==> config.mk <==
export PLATFORM = ihp-sg13g2
export DESIGN_NAME = regfile_port_arbiter
export DESIGN_NICKNAME = d
export VERILOG_FILES = /design/src/rtl/regfile_port_arbiter.sv
export SDC_FILE = /design/constraint.sdc
export NUM_CORES = 1
export LEC_CHECK = 0
export BUFFER_PORTS_ARGS = -buffer_cell sg13g2_buf_4
export CORE_MARGIN = 22
export CORE_UTILIZATION = 43
export DETAILED_ROUTE_END_ITERATION = 7
export HOLD_SLACK_MARGIN = 0.02
export PLACE_DENSITY_LB_ADDON = 0.15
export SLEW_MARGIN = 20
export SYNTH_ARGS = -nofsm -noshare
export SYNTH_HDL_FRONTEND = slang
export SYNTH_SLANG_ARGS = --single-unit
==> constraint.sdc <==
create_clock -name clk -period 3 [get_ports clk]
set_input_delay 0.9 -clock clk [delete_from_list [all_inputs] [get_ports clk]]
set_output_delay 0.9 -clock clk [all_outputs]
set_load 0.005 [all_outputs]
==> src/rtl/regfile_port_arbiter.sv <==
// rtl/regfile_port_arbiter.sv - round-robin write-port arbiter with dst-read starvation guard and src forwarding
module regfile_port_arbiter #(
  parameter int NUM_REQ      = 2,
  parameter int DATA_W       = 64,
  parameter int ADDR_W       = 4,
  parameter int STARVE_LIMIT = 4
) (
  input  logic                      clk,
  input  logic                      rst,
  input  logic [NUM_REQ-1:0]        req_valid,
  input  logic [NUM_REQ*ADDR_W-1:0] req_addr,
  input  logic [NUM_REQ*DATA_W-1:0] req_data,
  output logic [NUM_REQ-1:0]        req_ready,
  input  logic                      rd_dst_valid,
  input  logic [ADDR_W-1:0]         rd_dst_addr,
  output logic                      rd_dst_ready,
  output logic [DATA_W-1:0]         rd_dst_data,
  input  logic [ADDR_W-1:0]         rd_src_addr,
  output logic [DATA_W-1:0]         rd_src_data,
  output logic                      rf_writeEnable,
  output logic [ADDR_W-1:0]         rf_dst,
  output logic [ADDR_W-1:0]         rf_src,
  output logic [DATA_W-1:0]         rf_dstWrite,
  input  logic [DATA_W-1:0]         rf_dstRead,
  input  logic [DATA_W-1:0]         rf_srcRead
);
  localparam int RR_W = (NUM_REQ > 1) ? $clog2(NUM_REQ) : 1;
  localparam int SC_W = $clog2(STARVE_LIMIT + 1);
  localparam logic [NUM_REQ-1:0] ONE_HOT0 = NUM_REQ'(1);

  logic              wr_en;
  logic [ADDR_W-1:0] wr_addr;
  logic [DATA_W-1:0] wr_data;
  logic [RR_W-1:0]   rr;
  logic [SC_W-1:0]   starve_cnt;

  logic [RR_W-1:0]   cand;
  logic [RR_W-1:0]   win_idx;
  logic              found;
  logic              blocked;
  logic              grant_any;

  // Scan requesters starting at the round-robin pointer; first valid one wins.
  always_comb begin
    found   = 1'b0;
    win_idx = '0;
    cand    = '0;
    for (int k = 0; k < NUM_REQ; k++) begin
      cand = RR_W'((int'(rr) + k) % NUM_REQ);
      if (!found && req_valid[cand]) begin
        found   = 1'b1;
        win_idx = cand;
      end
    end
  end

  assign blocked   = (starve_cnt >= SC_W'(STARVE_LIMIT));
  assign grant_any = found & ~blocked & ~rst;
  assign req_ready = grant_any ? (ONE_HOT0 << win_idx) : '0;

  // The dst port is lent to the reader only in cycles without a pending write.
  assign rd_dst_ready   = rd_dst_valid & ~wr_en;
  assign rd_dst_data    = rf_dstRead;
  assign rf_writeEnable = wr_en;
  assign rf_dst         = wr_en ? wr_addr : rd_dst_addr;
  assign rf_dstWrite    = wr_data;
  assign rf_src         = rd_src_addr;
  assign rd_src_data    = (wr_en && (rd_src_addr == wr_addr)) ? wr_data : rf_srcRead;

  always_ff @(posedge clk) begin
    if (rst) begin
      wr_en      <= 1'b0;
      wr_addr    <= '0;
      wr_data    <= '0;
      rr         <= '0;
      starve_cnt <= '0;
    end else begin
      wr_en <= grant_any;
      if (grant_any) begin
        wr_addr <= req_addr[win_idx*ADDR_W +: ADDR_W];
        wr_data <= req_data[win_idx*DATA_W +: DATA_W];
        rr      <= (win_idx == RR_W'(NUM_REQ - 1)) ? '0 : win_idx + 1'b1;
      end
      if (rd_dst_valid && !rd_dst_ready) begin
        starve_cnt <= blocked ? starve_cnt : starve_cnt + 1'b1;
      end else begin
        starve_cnt <= '0;
      end
    end
  end

endmodule

### Word level (Yosys, flattened, before mapping)

Cells that the tools add are included.

| cells by class | value |
|---|---|
| add/subtract/negate cells | 3 |
| $lt $le $gt $ge | 3 |
| eq/ne operators | 1 |
| shift operators | 3 |
| multiplexer cells | 12 |
| bitwise gates (word level) | 7 |
| reduce and logical (&&, ||, !) cells | 6 |

Operators by type and width:

| kind | number |
|---|---|
| $shiftx 128x8->64 | 1 |
| $mux 64 | 1 |
| $mux 1 | 9 |
| $shiftx 8x4->4 | 1 |
| $eq 4x4->1 | 1 |
| $lt 1x2->1 const B | 2 |
| $mux 4 | 1 |
| $not 1->1 | 4 |
| $add 3x1->3 const B | 1 |
| $and 1x1->1 | 3 |
| $ge 3x3->1 const B | 1 |
| $logic_and 1x1->1 | 3 |
| $add 1x1->1 const B | 2 |
| $logic_not 1->1 | 2 |
| $mux 2 | 1 |
| $reduce_or 2->1 | 1 |
| $shl 1x1->2 const A | 1 |

| word-level totals | value |
|---|---|
| bits in registers | 73 |
| input port bits | 277 |
| logic and storage cells | 40 |

### Depth between registers and ports, before layout

Gate-level depths: netlist of run 1.

| logic depth | value |
|---|---|
| depth in word-level cells | 9 |
| mapped depth | 8 |
| gate-level depth less buffers | 4 |

### Least setup slack after synthesis of run 1

Ideal clock, no wire load.

| timing path | value |
|---|---|
| path kind | in2out |
| start | in rd_src_addr[1] |
| end | out rd_src_data[0] |
| arrival time | 1562 ps |
| data required time | 2100 ps |
| slack | 538 ps |
| stages | 5 |
| cell sequence | xor2_1 -> nor4_2 -> buf_8 -> buf_16 -> mux2_1 |

| on the way | value |
|---|---|
| cells in the longest elaborated chain, start to end | 3 |

Ends and longest elaborated chain:

| item | line | text |
|---|---|---|
| start, declared | 18 | `input logic [ADDR_W-1:0] rd_src_addr,` |
| $eq 4x4->1 | 68 | `assign rd_src_data = (wr_en && (rd_src_addr == wr_addr)) ? wr_data : rf_srcRead;` |
| $logic_and 1x1->1 | 68 |  |
| $mux 64 | 68 |  |
| end, declared | 19 | `output logic [DATA_W-1:0] rd_src_data,` |

Every way passes these cells.

### Final worst setup path of run 1

| timing path | value |
|---|---|
| start | in rd_src_addr[0] |
| end | out rd_src_data[35] |

Same word-level chain as after synthesis.

==> results of run 1 <==
==> final cells by class <==
| type | count | area [um2] |
|---|---|---|
| Clock buffer | 17 | 392 |
| Fill cell | 862 | 5350 |
| Timing Repair Buffer | 405 | 5520 |
| Inverter | 1 | 5.44 |
| Tie cell | 73 | 530 |
| Sequential cell | 73 | 3580 |
| Multi-Input combinational cell | 295 | 3340 |
| Clock inverter | 7 | 38.1 |
==> flip-flops by register name (all words and copies together), names as in the netlist <==
signal,flops
starve_cnt,3
rf_dstWrite,64
rr,1
rf_writeEnable,1
wr_addr,4
==> kinds of logic after synthesis <==
logic type / count (synthesis)
and+or+nand+nor: 83
DFF: 73
buffers and inverters: 109
muxes: 68
xor gates and xnor gates: 5
other: 1
AOI/OAI and AO/OA: 139
==> cells in the final DEF, fill, tap and decap left out, drive strengths merged <==
cell type  Yosys  routed
a21oi         70      70
a22oi         68      68
and3           2       2
buf          108     422
dfrbpq        73      73
inv            1       8
mux2          68      68
nand2         70      70
nand2b         1       1
nand3b         1       1
nor2           4       4
nor2b          3       3
nor3           1       1
nor4           1       1
o21ai          1       1
tiehi          1      73
xnor2          2       2
xor2           3       3
==> worst paths after layout <==
kind / from / end / slack, ns / cells past startpoint
worst max-delay path: rd_src_addr[0] / rd_src_data[35] / 0.12 / 8
worst min-delay path: starve_cnt[1]$_SDFFE_PP0N_ / starve_cnt[1]$_SDFFE_PP0N_ / 0.33 / 2
worst max register to register: starve_cnt[2]$_SDFFE_PP0N_ / rf_dstWrite[21]$_SDFFE_PP0P_ / 1.50 / 7
worst min register to register: starve_cnt[1]$_SDFFE_PP0N_ / starve_cnt[1]$_SDFFE_PP0N_ / 0.33 / 2
==> power by group through the flow <==
stage | combinational [mW] | clock, mW | sequential (mW)
global route | 0.498 | 0.737 | 1.42
finish | 0.463 | 0.685 | 1.42
global placement | 0.452 | 0 | 1.43
floorplan | 0.183 | 0 | 1.42
detailed placement | 0.462 | 0 | 1.43
CTS | 0.465 | 0.693 | 1.42
==> metrics by stage <==
stage | utilization | hold WS (ns)
final | 0.715 | 0.328
after CTS | 0.715 | 0.328
after global placement | 0.692 | 0.296
after floorplan | - | 0.286
after detailed placement | 0.692 | 0.319
after global routing | 0.715 | 0.351
==> worst min-delay path: cells and delay by family (launching register included) <==
kind             cells  cell delay (ns)
flip-flops           1             0.18
XOR/XNOR             1             0.09
AND/OR/NAND/NOR      1             0.03
==> per-layer routing <==
metal / global-route usage / vias up / part of all wire
Metal4: 0.00665 / 2 / 0.022
Metal2: 0.289 / 2207 / 0.52
Metal5: 0 / - / 0.00034
Metal3: 0.190 / 122 / 0.46
Metal1: - / 2398 / -
==> metrics.md, run 1 <==
| Metric | Value |
|---|---|
| Number of flip-flops and latches in the synthesized netlist | `73` |
| Clock tree root driver cell | `sg13g2_buf_4` |
| Area overhead of the layout relative to synthesis | `62.9%` |
| IO Count | `481` |
| Width of the die | `approximately 180 um` |
| Number of instances resized during post-cts repair | `0` |
| Worst min-delay path category | `reg -> reg` |
| Xor/xnor share of the synthesized area | `0.00883` |
| Number of DRC violations after detailed-routing iteration 0 | `255` |
| Unrepaired setup endpoints after global routing | `no` |
| Accumulated negative setup slack | `0 ns` |
| First drt pass iteration count | `4` |
| Post-synth top area share | `0.435` |
| Most instantiated flip-flop cell in the synthesis netlist | `sg13g2_dfrbpq_1` |
| Area of all placed cells without fillers | `around 0.013 mm2` |
| Cell occurring most often along the worst timing path | `sg13g2_buf_4` |
| Worst setup skew after layout | `~0.0066 ns` |
| Outcome | `finished with violations` |
| VDD IR max | `about 0.011 V` |
| Kind of cell adding the most delay to the critical path | `buffers and inverters` |
| Series of cell instances along the critical path | `buf_4 > xnor2_1 > nand2_1 > nor4_2 > buf_4 > buf_1 > mux2_1 > buf_4` |
| Min setup slack post-route | `0.124 ns` |
| Post-synth top cells | `sg13g2_buf_1, sg13g2_dfrbpq_1, sg13g2_a21oi_1, sg13g2_nand2_1` |
| Failing checks | `max-fanout violations` |
| Count of port buffers added during placement | `352` |
| Register area share after synthesis | `0.435` |
| Synthesized-area fraction occupied by ao, oa, aoi and oai cells | `0.168` |
| Total global routing overflow | `0` |
| Post-synthesis area per instance | `approximately 17 um2` |
| Total routed wire length on the Metal2 layer | `between 15000 and 20000 um` |
| Max Cap Viol | `0` |
| Design internal power | `between 2 and 2.5 mW` |
| Post-layout minimum cycle time | `around 2.9 ns` |
| Initial Utilization | `0.439` |
| WL/cell | `33.8 um` |
| Pre-CTS worst setup slack | `0.148 ns` |
| Number of tap cells added at floorplan | `0` |
| FMAX | `about 350 MHz` |
| Die Ht | `between 150 and 200 um` |
| Dominant cells by area after synthesis | `sg13g2_dfrbpq_1, sg13g2_mux2_1, sg13g2_a22oi_1` |
| Die outline area | `0.0332 mm2` |
| Share of cells above drive strength 1 | `0.433` |
| Maximum buffer depth of the clock tree | `2` |
| Relative max-transition margin | `0.854` |
| TritonCTS clock tree | `done` |
| Critical-path cell with the highest stage delay | `sg13g2_buf_1` |
| Part of the cycle the worst path needs | `0.959` |
| Number of hold violations in the final report | `0` |
| Level count of the clock H-tree | `4` |
| Routed wire length on Metal4 | `~650 um` |
| Residual DRC count | `0` |
| Placement Rows | `36` |
| Metal3 wire length | `13600 um` |
| Part of the power in the clock network | `0.267` |
| Mux cell area share after synthesis | `0.150` |
| Power share of the sequential group | `0.553` |
| Post-route total power | `~2.6 mW` |
| Number of global-route vias before repair | `5176` |
| Share of total power in combinational logic | `0.180` |
| Sw Share | `0.183` |
| Post-CTS setup-driven buffer insertion count | `0` |
| HPWL Detailed | `around 26000 um` |
| P_leak | `approximately 460 nW` |
| Inserted Diodes | `0` |
| Crit Path Category | `in -> out` |
| Synthesized area | `around 0.008 mm2` |
| Total of warnings raised by yosys | `1` |
| Antenna violations before repair | `0` |
| Remaining antenna violation count after routing | `0` |
| Transition at the pin with the smallest max-transition slack | `0.366 ns` |
| Final wirelength | `between 20000 and 30000 um` |
| Highest net fanout along the worst path | `8` |
| Placed cell area | `0.0130 mm2` |
| Nature of the critical path endpoint | `output pin` |
| Via count | `4729` |
| Most numerous cell in the Yosys netlist | `sg13g2_buf_1` |
| Critical path required time | `2.10 ns` |
| Max-fanout violation count | `1` |
| Number of distinct library cell variants in the gate-level netlist after synthesis | `23` |
| Basic-gate share of the synthesized area counting and, or, nand and nor cells | `0.0786` |
| Clk Latency, worst-skew pair | `roughly 0.34 ns` |
| Gp weighted congestion | `approximately 0.65` |
| Switching power | `between 0.4 and 0.5 mW` |
| Yosys top cell by area | `sg13g2_dfrbpq_1` |
| # nets final | `1143` |
| Largest net degree at the start of global routing | `17` |
| Buffers and inverters on the worst path | `4` |
| Slew Viols, Final | `0` |
| Hold buffer count at cts | `0` |
| Number of clock sinks | `between 70 and 80` |
| Clock input transition at the sequential cells of the worst setup and hold paths | `approximately 0.030 ns` |
| Floorplan Core Area | `0.0187 mm2` |
| Mapped Cells | `478` |
| Final Instance Count excl. Fillers | `871` |
| Critical Path Max Stage Delay | `0.22 ns` |
| Total global routing track utilization | `0.118` |
| Startpoint types | `input pin` |
| Main combinational cell family by area after synthesis | `compound AO/OA/AOI/OAI gates` |
| Final number of setup-violating endpoints | `0` |
| CP arrival | `approximately 2.0 ns` |
| Number of placed cells counting well taps | `approximately 850` |
| Vias/cell | `5.43` |
| Cell area power density | `~190 mW/mm2` |
| Clock buffer count from CTS | `17` |
| Wire length of the first global-routing pass | `around 43000 um` |
(Power assumes the default switching activity.)
==> run 2: changes to the inputs <==
--- a/config.mk
+++ b/config.mk
@@ -6,8 +6,10 @@
 export NUM_CORES = 1
 export LEC_CHECK = 0
 export BUFFER_PORTS_ARGS = -buffer_cell sg13g2_buf_4
+export CELL_PAD_IN_SITES_DETAIL_PLACEMENT = 0
+export CELL_PAD_IN_SITES_GLOBAL_PLACEMENT = 1
 export CORE_MARGIN = 22
-export CORE_UTILIZATION = 43
+export CORE_UTILIZATION = 30
 export DETAILED_ROUTE_END_ITERATION = 7
 export HOLD_SLACK_MARGIN = 0.02
 export PLACE_DENSITY_LB_ADDON = 0.15
==> run 2 against run 1 <==
  * The flow still finishes with violations (max-fanout violations)
  * Combinational power barely moved
  * Via count decreased by 2.2%
  * Sequential power about the same
  * Clock skew fell by 0.0037 ns
  * Critical path depth did not move
  * Clock power grew 65%
  * Die area increased by 32%
==> metrics.md, run 2 (synthesis results as in run 1) <==
| Metric | Value |
|---|---|
| P_leak | `949 nW (+110%)` |
| Slew Viols, Final | `0 (unchanged)` |
| Min setup slack post-route | `0.147 ns (+0.0231 ns)` |
| Post-route worst hold slack | `0.308 ns (-0.0199 ns)` |
| Most common library cell in the layout ignoring fill and taps | `sg13g2_buf_4` |
| Width of the die | `210 um (+15%)` |
| Cell area power density | `219 mW/mm2 (+14%)` |
| Startpoint types | `input pin` |
| Hold buffer count at cts | `0 (unchanged)` |
| Total routed wire length on the Metal2 layer | `15400 um (+0.90%)` |
| Inserted Diodes | `0 (unchanged)` |
| WL/cell | `35.1 um (+3.9%)` |
| Part of the cycle the worst path needs | `0.951 (-0.00769)` |
| Die Ht | `210 um (+15%)` |
| Largest net degree at the start of global routing | `17 (unchanged)` |
| Clk Latency, worst-skew pair | `0.29 ns (-0.05 ns)` |
| Cell occurring most often along the worst timing path | `sg13g2_buf_4` |
| Clock input transition at the sequential cells of the worst setup and hold paths | `0.03 ns (about the same)` |
| IO Count | `481 (unchanged)` |
| Critical Path Max Stage Delay | `0.22 ns (about the same)` |
| Wire length of the first global-routing pass | `43400 um (+1.9%)` |
| Total global routing track utilization | `0.0919 (-0.0264)` |
| Metal3 wire length | `14700 um (+8.3%)` |
| Outcome | `finished with violations` |
| Via count | `4624 (-2.2%)` |
| Number of hold violations in the final report | `0 (unchanged)` |
| Total global routing overflow | `0 (unchanged)` |
| Residual DRC count | `0 (unchanged)` |
| Max-fanout violation count | `1 (unchanged)` |
| HPWL Detailed | `27100 um (+4.6%)` |
| Initial Utilization | `0.306 (-0.132)` |
| FMAX | `351 MHz (+0.81%)` |
| Remaining antenna violation count after routing | `0 (unchanged)` |
| Number of global-route vias before repair | `5150 (-0.50%)` |
| Share of cells above drive strength 1 | `0.436 (+0.00280)` |
| Maximum buffer depth of the clock tree | `2 (unchanged)` |
| Number of instances resized during post-cts repair | `0 (unchanged)` |
| Number of clock sinks | `73 (unchanged)` |
| Post-CTS setup-driven buffer insertion count | `0 (unchanged)` |
| Floorplan Core Area | `0.0268 mm2 (+43%)` |
| Routed wire length on Metal4 | `512 um (-21%)` |
| FF-to-FF Start | `starve_cnt[2]$_SDFFE_PP0N_` |
| Max Cap Viol | `0 (unchanged)` |
| Final wirelength | `30600 um (+3.8%)` |
| Origin of the worst setup path | `rd_src_addr[0]` |
| Worst setup skew after layout | `0.00285 ns (-0.00372 ns)` |
| Top sig layer | `Metal4` |
| CP arrival | `1.95 ns (-0.03 ns)` |
| Nature of the critical path endpoint | `output pin` |
| Series of cell instances along the critical path | `buf_4 > xnor2_1 > nand2_1 > nor4_2 > buf_8 > buf_1 > mux2_1 > buf_4` |
| Number of fill cells | `1524 (+77%)` |
| Number of DRC violations after detailed-routing iteration 0 | `236 (-7.5%)` |
| Die outline area | `0.0439 mm2 (+32%)` |
| Level count of the clock H-tree | `4 (unchanged)` |
| Critical-path cell with the highest stage delay | `sg13g2_mux2_1` |
| Clock tree root driver cell | `sg13g2_buf_8` |
| Placement Rows | `43 (+19%)` |
| Gp weighted congestion | `0.637 (-1.2%)` |
| VDD IR max | `0.00353 V (-69%)` |
| Unrepaired setup endpoints after global routing | `no` |
| Accumulated negative setup slack | `0 ns (unchanged)` |
| Highest net fanout along the worst path | `8 (unchanged)` |
| Number of tap cells added at floorplan | `0 (unchanged)` |
| Worst min-delay path category | `reg -> reg` |
| Antenna violations before repair | `0 (unchanged)` |
| Pre-CTS worst setup slack | `0.107 ns (-0.0411 ns)` |
| Top library cells by usage in the layout, fill and taps aside | `sg13g2_buf_4, sg13g2_dfrbpq_1, sg13g2_tiehi` |
| Final number of setup-violating endpoints | `0 (unchanged)` |
| Critical path required time | `2.10 ns (about the same)` |
| Vias/cell | `5.31 (-2.1%)` |
| Area overhead of the layout relative to synthesis | `67.4%` |
| Count of port buffers added during placement | `352 (unchanged)` |
| Post-layout minimum cycle time | `2.85 ns (-0.0231 ns)` |
| TritonCTS clock tree | `done` |
| Crit Path Category | `in -> out` |
| Relative max-transition margin | `0.836 (-0.0184)` |
| Flip-flop count of the largest register, all copies and words added | `64 (unchanged)` |
| Startpoint of the tightest hold check path | `starve_cnt[0]$_SDFFE_PP0N_` |
| # nets final | `1142 (-0.087%)` |
| Clock buffer count from CTS | `17 (unchanged)` |
| Transition at the pin with the smallest max-transition slack | `0.412 ns (+0.0462 ns)` |
| First drt pass iteration count | `4 (unchanged)` |
| Failing checks | `max-fanout violations` |
-- run 2: changes by cell type in the layout (fill, tap and decap cells not counted), sizes merged --
cell  change
buf       -1
-- run 2: worst paths after layout --
path              cells after the start  slack [ns]                           end
setup / recovery                      8        0.15               rd_src_data[52]
hold reg to reg                       2        0.31    starve_cnt[0]$_SDFFE_PP0N_
hold / removal                        2        0.31    starve_cnt[0]$_SDFFE_PP0N_
setup reg to reg                      8        1.42  rf_dstWrite[33]$_SDFFE_PP0P_
-- run 2: area by class of cell --
class	count	area, um2	share of cell area
timing repair buffer	404	5530	0.402
tie	73	530	0.0385
clock buffer	17	749	0.0544
sequential	73	3580	0.260
inverter	1	5.44	0.000395
clock inverter	7	38.1	0.00277
multi-input combinational	295	3340	0.242
-- run 2: critical path, delay by kind of cell --
kind,cells,cell delay [ns]
buf+inv,4,0.50
simple gates,2,0.25
mux,1,0.22
xor+xnor,1,0.08
-- run 2: metrics by stage --
step | util | power, mW | cell area, um2 | cells
final | 0.513 | 3.02 | 13800 | 870
after global routing | 0.513 | 3.13 | 13800 | 870
after CTS | 0.513 | 3.05 | 13800 | 870
after detailed placement | 0.484 | 1.90 | 13000 | 846
after global placement | 0.484 | 1.89 | 13000 | 846
after floorplan | - | 1.60 | 8750 | 550
-- run 2: metal layers --
layer / global-route usage / vias to the layer above
Metal4: 0.00522 / 0
Metal2: 0.212 / 2152
Metal5: 0 / -
Metal3: 0.156 / 77
Metal1: - / 2395
-- run 2: report_power, final --
group          internal [mW]  total (mW)  switching [mW]
Sequential              1.39        1.42          0.0344
Clock                  0.804        1.13           0.330
Combinational          0.303       0.461           0.158
Total                   2.50        3.02           0.522
==> run 3: changes to the inputs <==
--- a/config.mk
+++ b/config.mk
@@ -9,7 +9,7 @@
 export CELL_PAD_IN_SITES_DETAIL_PLACEMENT = 0
 export CELL_PAD_IN_SITES_GLOBAL_PLACEMENT = 1
 export CORE_MARGIN = 22
-export CORE_UTILIZATION = 30
+export CORE_UTILIZATION = 25
 export DETAILED_ROUTE_END_ITERATION = 7
 export HOLD_SLACK_MARGIN = 0.02
 export PLACE_DENSITY_LB_ADDON = 0.15
==> constraint.sdc (replaced) <==
create_clock -name clk -period 2.35 [get_ports clk]
set_input_delay 0.705 -clock clk [delete_from_list [all_inputs] [get_ports clk]]
set_output_delay 0.705 -clock clk [all_outputs]
set_load 0.005 [all_outputs]
==> run 3 against run 2 <==
  * Register-to-register slack worse by 0.51 ns
  * Largest power group unchanged
  * Cell area rose by 3.8%
  * The run still ends with max-fanout violations unresolved
  * Power up 29%
  * Critical path type unchanged
  * Hold slack better by 0.010 ns
  * Critical endpoint is now rd_src_data[35]
  * Wire length is 0.41% lower
  * Core utilization shrank 6.8 points
  * Via count shrank 0.35%
  * Die area grew 16%
  * Non-clock buffer count increased by 17
==> metrics.md, run 3 (synthesis results as in run 1) <==
| Metric | Value |
|---|---|
| VDD IR max | `0.00553 V (+57%)` |
| Flip-flop count of the largest register, all copies and words added | `64 (unchanged)` |
| Depth of the most critical reg-to-reg path | `7 (-1)` |
| Startpoint of the tightest hold check path | `rr$_SDFFE_PP0P_` |
| Die Ht | `225 um (+7.5%)` |
| Slew Viols, Final | `0 (unchanged)` |
| P_leak | `1260 nW (+32%)` |
| Power share of the sequential group | `0.467 (-0.004)` |
| Final wirelength | `30400 um (-0.41%)` |
| Cell area power density | `272 mW/mm2 (+24%)` |
| Largest net degree at the start of global routing | `17 (unchanged)` |
| Switching power | `0.684 mW (+31%)` |
| Number of hold violations in the final report | `0 (unchanged)` |
| Placement Rows | `47 (+9.3%)` |
| End of the worst hold path | `rr$_SDFFE_PP0P_` |
| Antenna violations before repair | `0 (unchanged)` |
| Clock buffer count from CTS | `17 (unchanged)` |
| Total global routing track utilization | `0.0791 (-0.0128)` |
| Hold buffer count at cts | `0 (unchanged)` |
| TritonCTS clock tree | `done` |
| # nets final | `1159 (+1.5%)` |
| Critical path required time | `1.64 ns (-0.46 ns)` |
| Highest net fanout along the worst path | `8 (unchanged)` |
| Vias/cell | `5.20 (-2.3%)` |
| Pre-CTS worst setup slack | `-0.0968 ns (-0.204 ns)` |
| Final number of setup-violating endpoints | `0 (unchanged)` |
| Clock tree root driver cell | `sg13g2_buf_8` |
| Post-Route Utilization | `0.445 (-0.0684)` |
| Slack of the worst reg-to-reg path | `0.91 ns (-0.51 ns)` |
| Part of the power in the clock network | `0.376 (about the same)` |
| First drt pass iteration count | `4 (unchanged)` |
| Unrepaired setup endpoints after global routing | `yes` |
| Clk Latency, worst-skew pair | `0.30 ns (about the same)` |
| Sw Share | `0.176 (+0.00281)` |
| IO Count | `481 (unchanged)` |
| Die outline area | `0.0508 mm2 (+16%)` |
| FMAX | `about 430 MHz` |
| Max Cap Viol | `0 (unchanged)` |
| Via count | `4608 (-0.35%)` |
| WL/cell | `34.3 um (-2.3%)` |
| HPWL Detailed | `26800 um (-1.2%)` |
| Inserted Diodes | `0 (unchanged)` |
| Count of port buffers added during placement | `352 (unchanged)` |
| Width of the die | `225 um (+7.5%)` |
| Area overhead of the layout relative to synthesis | `73.8%` |
| Residual DRC count | `0 (unchanged)` |
| Number of instances on the worst hold path | `2 (unchanged)` |
| Min setup slack post-route | `0.0186 ns (-0.129 ns)` |
| Number of DRC violations after detailed-routing iteration 0 | `133 (-44%)` |
| Nature of the critical path endpoint | `output pin` |
| Accumulated negative setup slack | `0 ns (unchanged)` |
| Outcome | `finished with violations` |
| Share of cells above drive strength 1 | `0.440 (+0.00405)` |
| Relative max-transition margin | `0.833 (-0.00274)` |
| Transition at the pin with the smallest max-transition slack | `0.419 ns (+0.00687 ns)` |
| Level count of the clock H-tree | `4 (unchanged)` |
| Floorplan Core Area | `0.0321 mm2 (+20%)` |
| Maximum buffer depth of the clock tree | `2 (unchanged)` |
| Crit Path Category | `in -> out` |
| Clock input transition at the sequential cells of the worst setup and hold paths | `0.03 ns (about the same)` |
| Number of fill cells | `1955 (+28%)` |
| Number of tap cells added at floorplan | `0 (unchanged)` |
| Total global routing overflow | `0 (unchanged)` |
| Capturing point of the worst reg2reg path | `rf_dstWrite[49]$_SDFFE_PP0P_` |
| CP arrival | `1.63 ns (-0.32 ns)` |
| Design internal power | `3.21 mW (+29%)` |
| Most common library cell in the layout ignoring fill and taps | `sg13g2_buf_4` |
| Share of total power in combinational logic | `0.157 (+0.004)` |
| Number of global-route vias before repair | `5166 (+0.31%)` |
| Number of clock sinks | `73 (unchanged)` |
| Post-layout minimum cycle time | `approximately 2.3 ns` |
| Initial Utilization | `0.256 (-0.0506)` |
| Worst min-delay path category | `reg -> reg` |
| Top library cells by usage in the layout, fill and taps aside | `sg13g2_buf_4, sg13g2_dfrbpq_1, sg13g2_tiehi` |
| Max-fanout violation count | `1 (unchanged)` |
| Part of the cycle the worst path needs | `0.992` |
| Remaining antenna violation count after routing | `0 (unchanged)` |
| Post-route worst hold slack | `0.318 ns (+0.0101 ns)` |
| FF-to-FF Start | `starve_cnt[2]$_SDFFE_PP0N_` |
| Failing checks | `max-fanout violations` |
| Worst setup skew after layout | `0.00975 ns (+0.00690 ns)` |
| Startpoint types | `input pin` |
| Gp weighted congestion | `0.624 (-2.1%)` |
| Wire length of the first global-routing pass | `43100 um (-0.61%)` |
-- run 3: cell types whose count changed in the layout (fill, tap and decap cells not counted) --
cell           change
sg13g2_buf_1       +6
sg13g2_buf_16      +9
sg13g2_buf_2       +2
sg13g2_buf_4       -6
sg13g2_buf_8       +6
-- run 3: stage by stage --
| step | area, um2 | power, mW | instances |
|---|---|---|---|
| final | 14300 | 3.89 | 887 |
| after global routing | 14300 | 4.05 | 887 |
| after CTS | 14100 | 3.94 | 887 |
| after detailed placement | 13200 | 2.43 | 857 |
| after global placement | 13200 | 2.43 | 857 |
| after floorplan | 8750 | 2.05 | 550 |
-- run 3: routing by layer --
layer	GRT usage	up-vias	routed length [um]
Metal4	0.00173	0	400
Metal1	-	2433	-
Metal2	0.189	2115	15900
Metal3	0.132	60	14100
Metal5	0	-	0
-- run 3: how the worst max path moves through the flow --
stage | start | end | slack [ns]
2_1_floorplan | rd_src_addr[1] | rd_src_data[0] | 0.28
3_3_place_gp | rd_src_addr[0] | rd_src_data[40] | -0.07
3_5_place_dp | rd_src_addr[0] | rd_src_data[8] | -0.1
4_1_cts | rd_src_addr[0] | rd_src_data[54] | -0.03
5_1_grt | rd_src_addr[0] | rd_src_data[35] | -0.08
6_report | rd_src_addr[1] | rd_src_data[35] | 0.02
-- run 3: area by class of cell --
cell class / count / area, um2 / share of cell area
Multi-Input combinational cell: 295 / 3340 / 0.233
Clock buffer: 17 / 749 / 0.0524
Timing Repair Buffer: 421 / 6060 / 0.424
Sequential cell: 73 / 3580 / 0.250
Tie cell: 73 / 530 / 0.0371
Inverter: 1 / 5.44 / 0.000381
Clock inverter: 7 / 38.1 / 0.00267
-- run 3: worst max-delay path: stages --
cell and delay (ns):
sg13g2_buf_4 0.06, sg13g2_xor2_1 0.10, sg13g2_nor4_2 0.18, sg13g2_buf_2 0.14
sg13g2_buf_16 0.09, sg13g2_buf_16 0.08, sg13g2_mux2_1 0.18, sg13g2_buf_8 0.09
-- run 3: what timing repair did --
action | 4_1_cts | 5_1_grt
gates resized for setup | 12 | 14
setup buffers | 6 | 1
setup endpoints to repair | 49 | 62
-- run 3: power by group through the flow --
stage               clock (mW)  sequential, mW  combinational [mW]
floorplan                    0            1.81               0.234
global placement             0            1.83               0.595
detailed placement           0            1.83               0.601
CTS                       1.51            1.82               0.612
global route              1.56            1.82               0.661
finish                    1.46            1.82               0.611
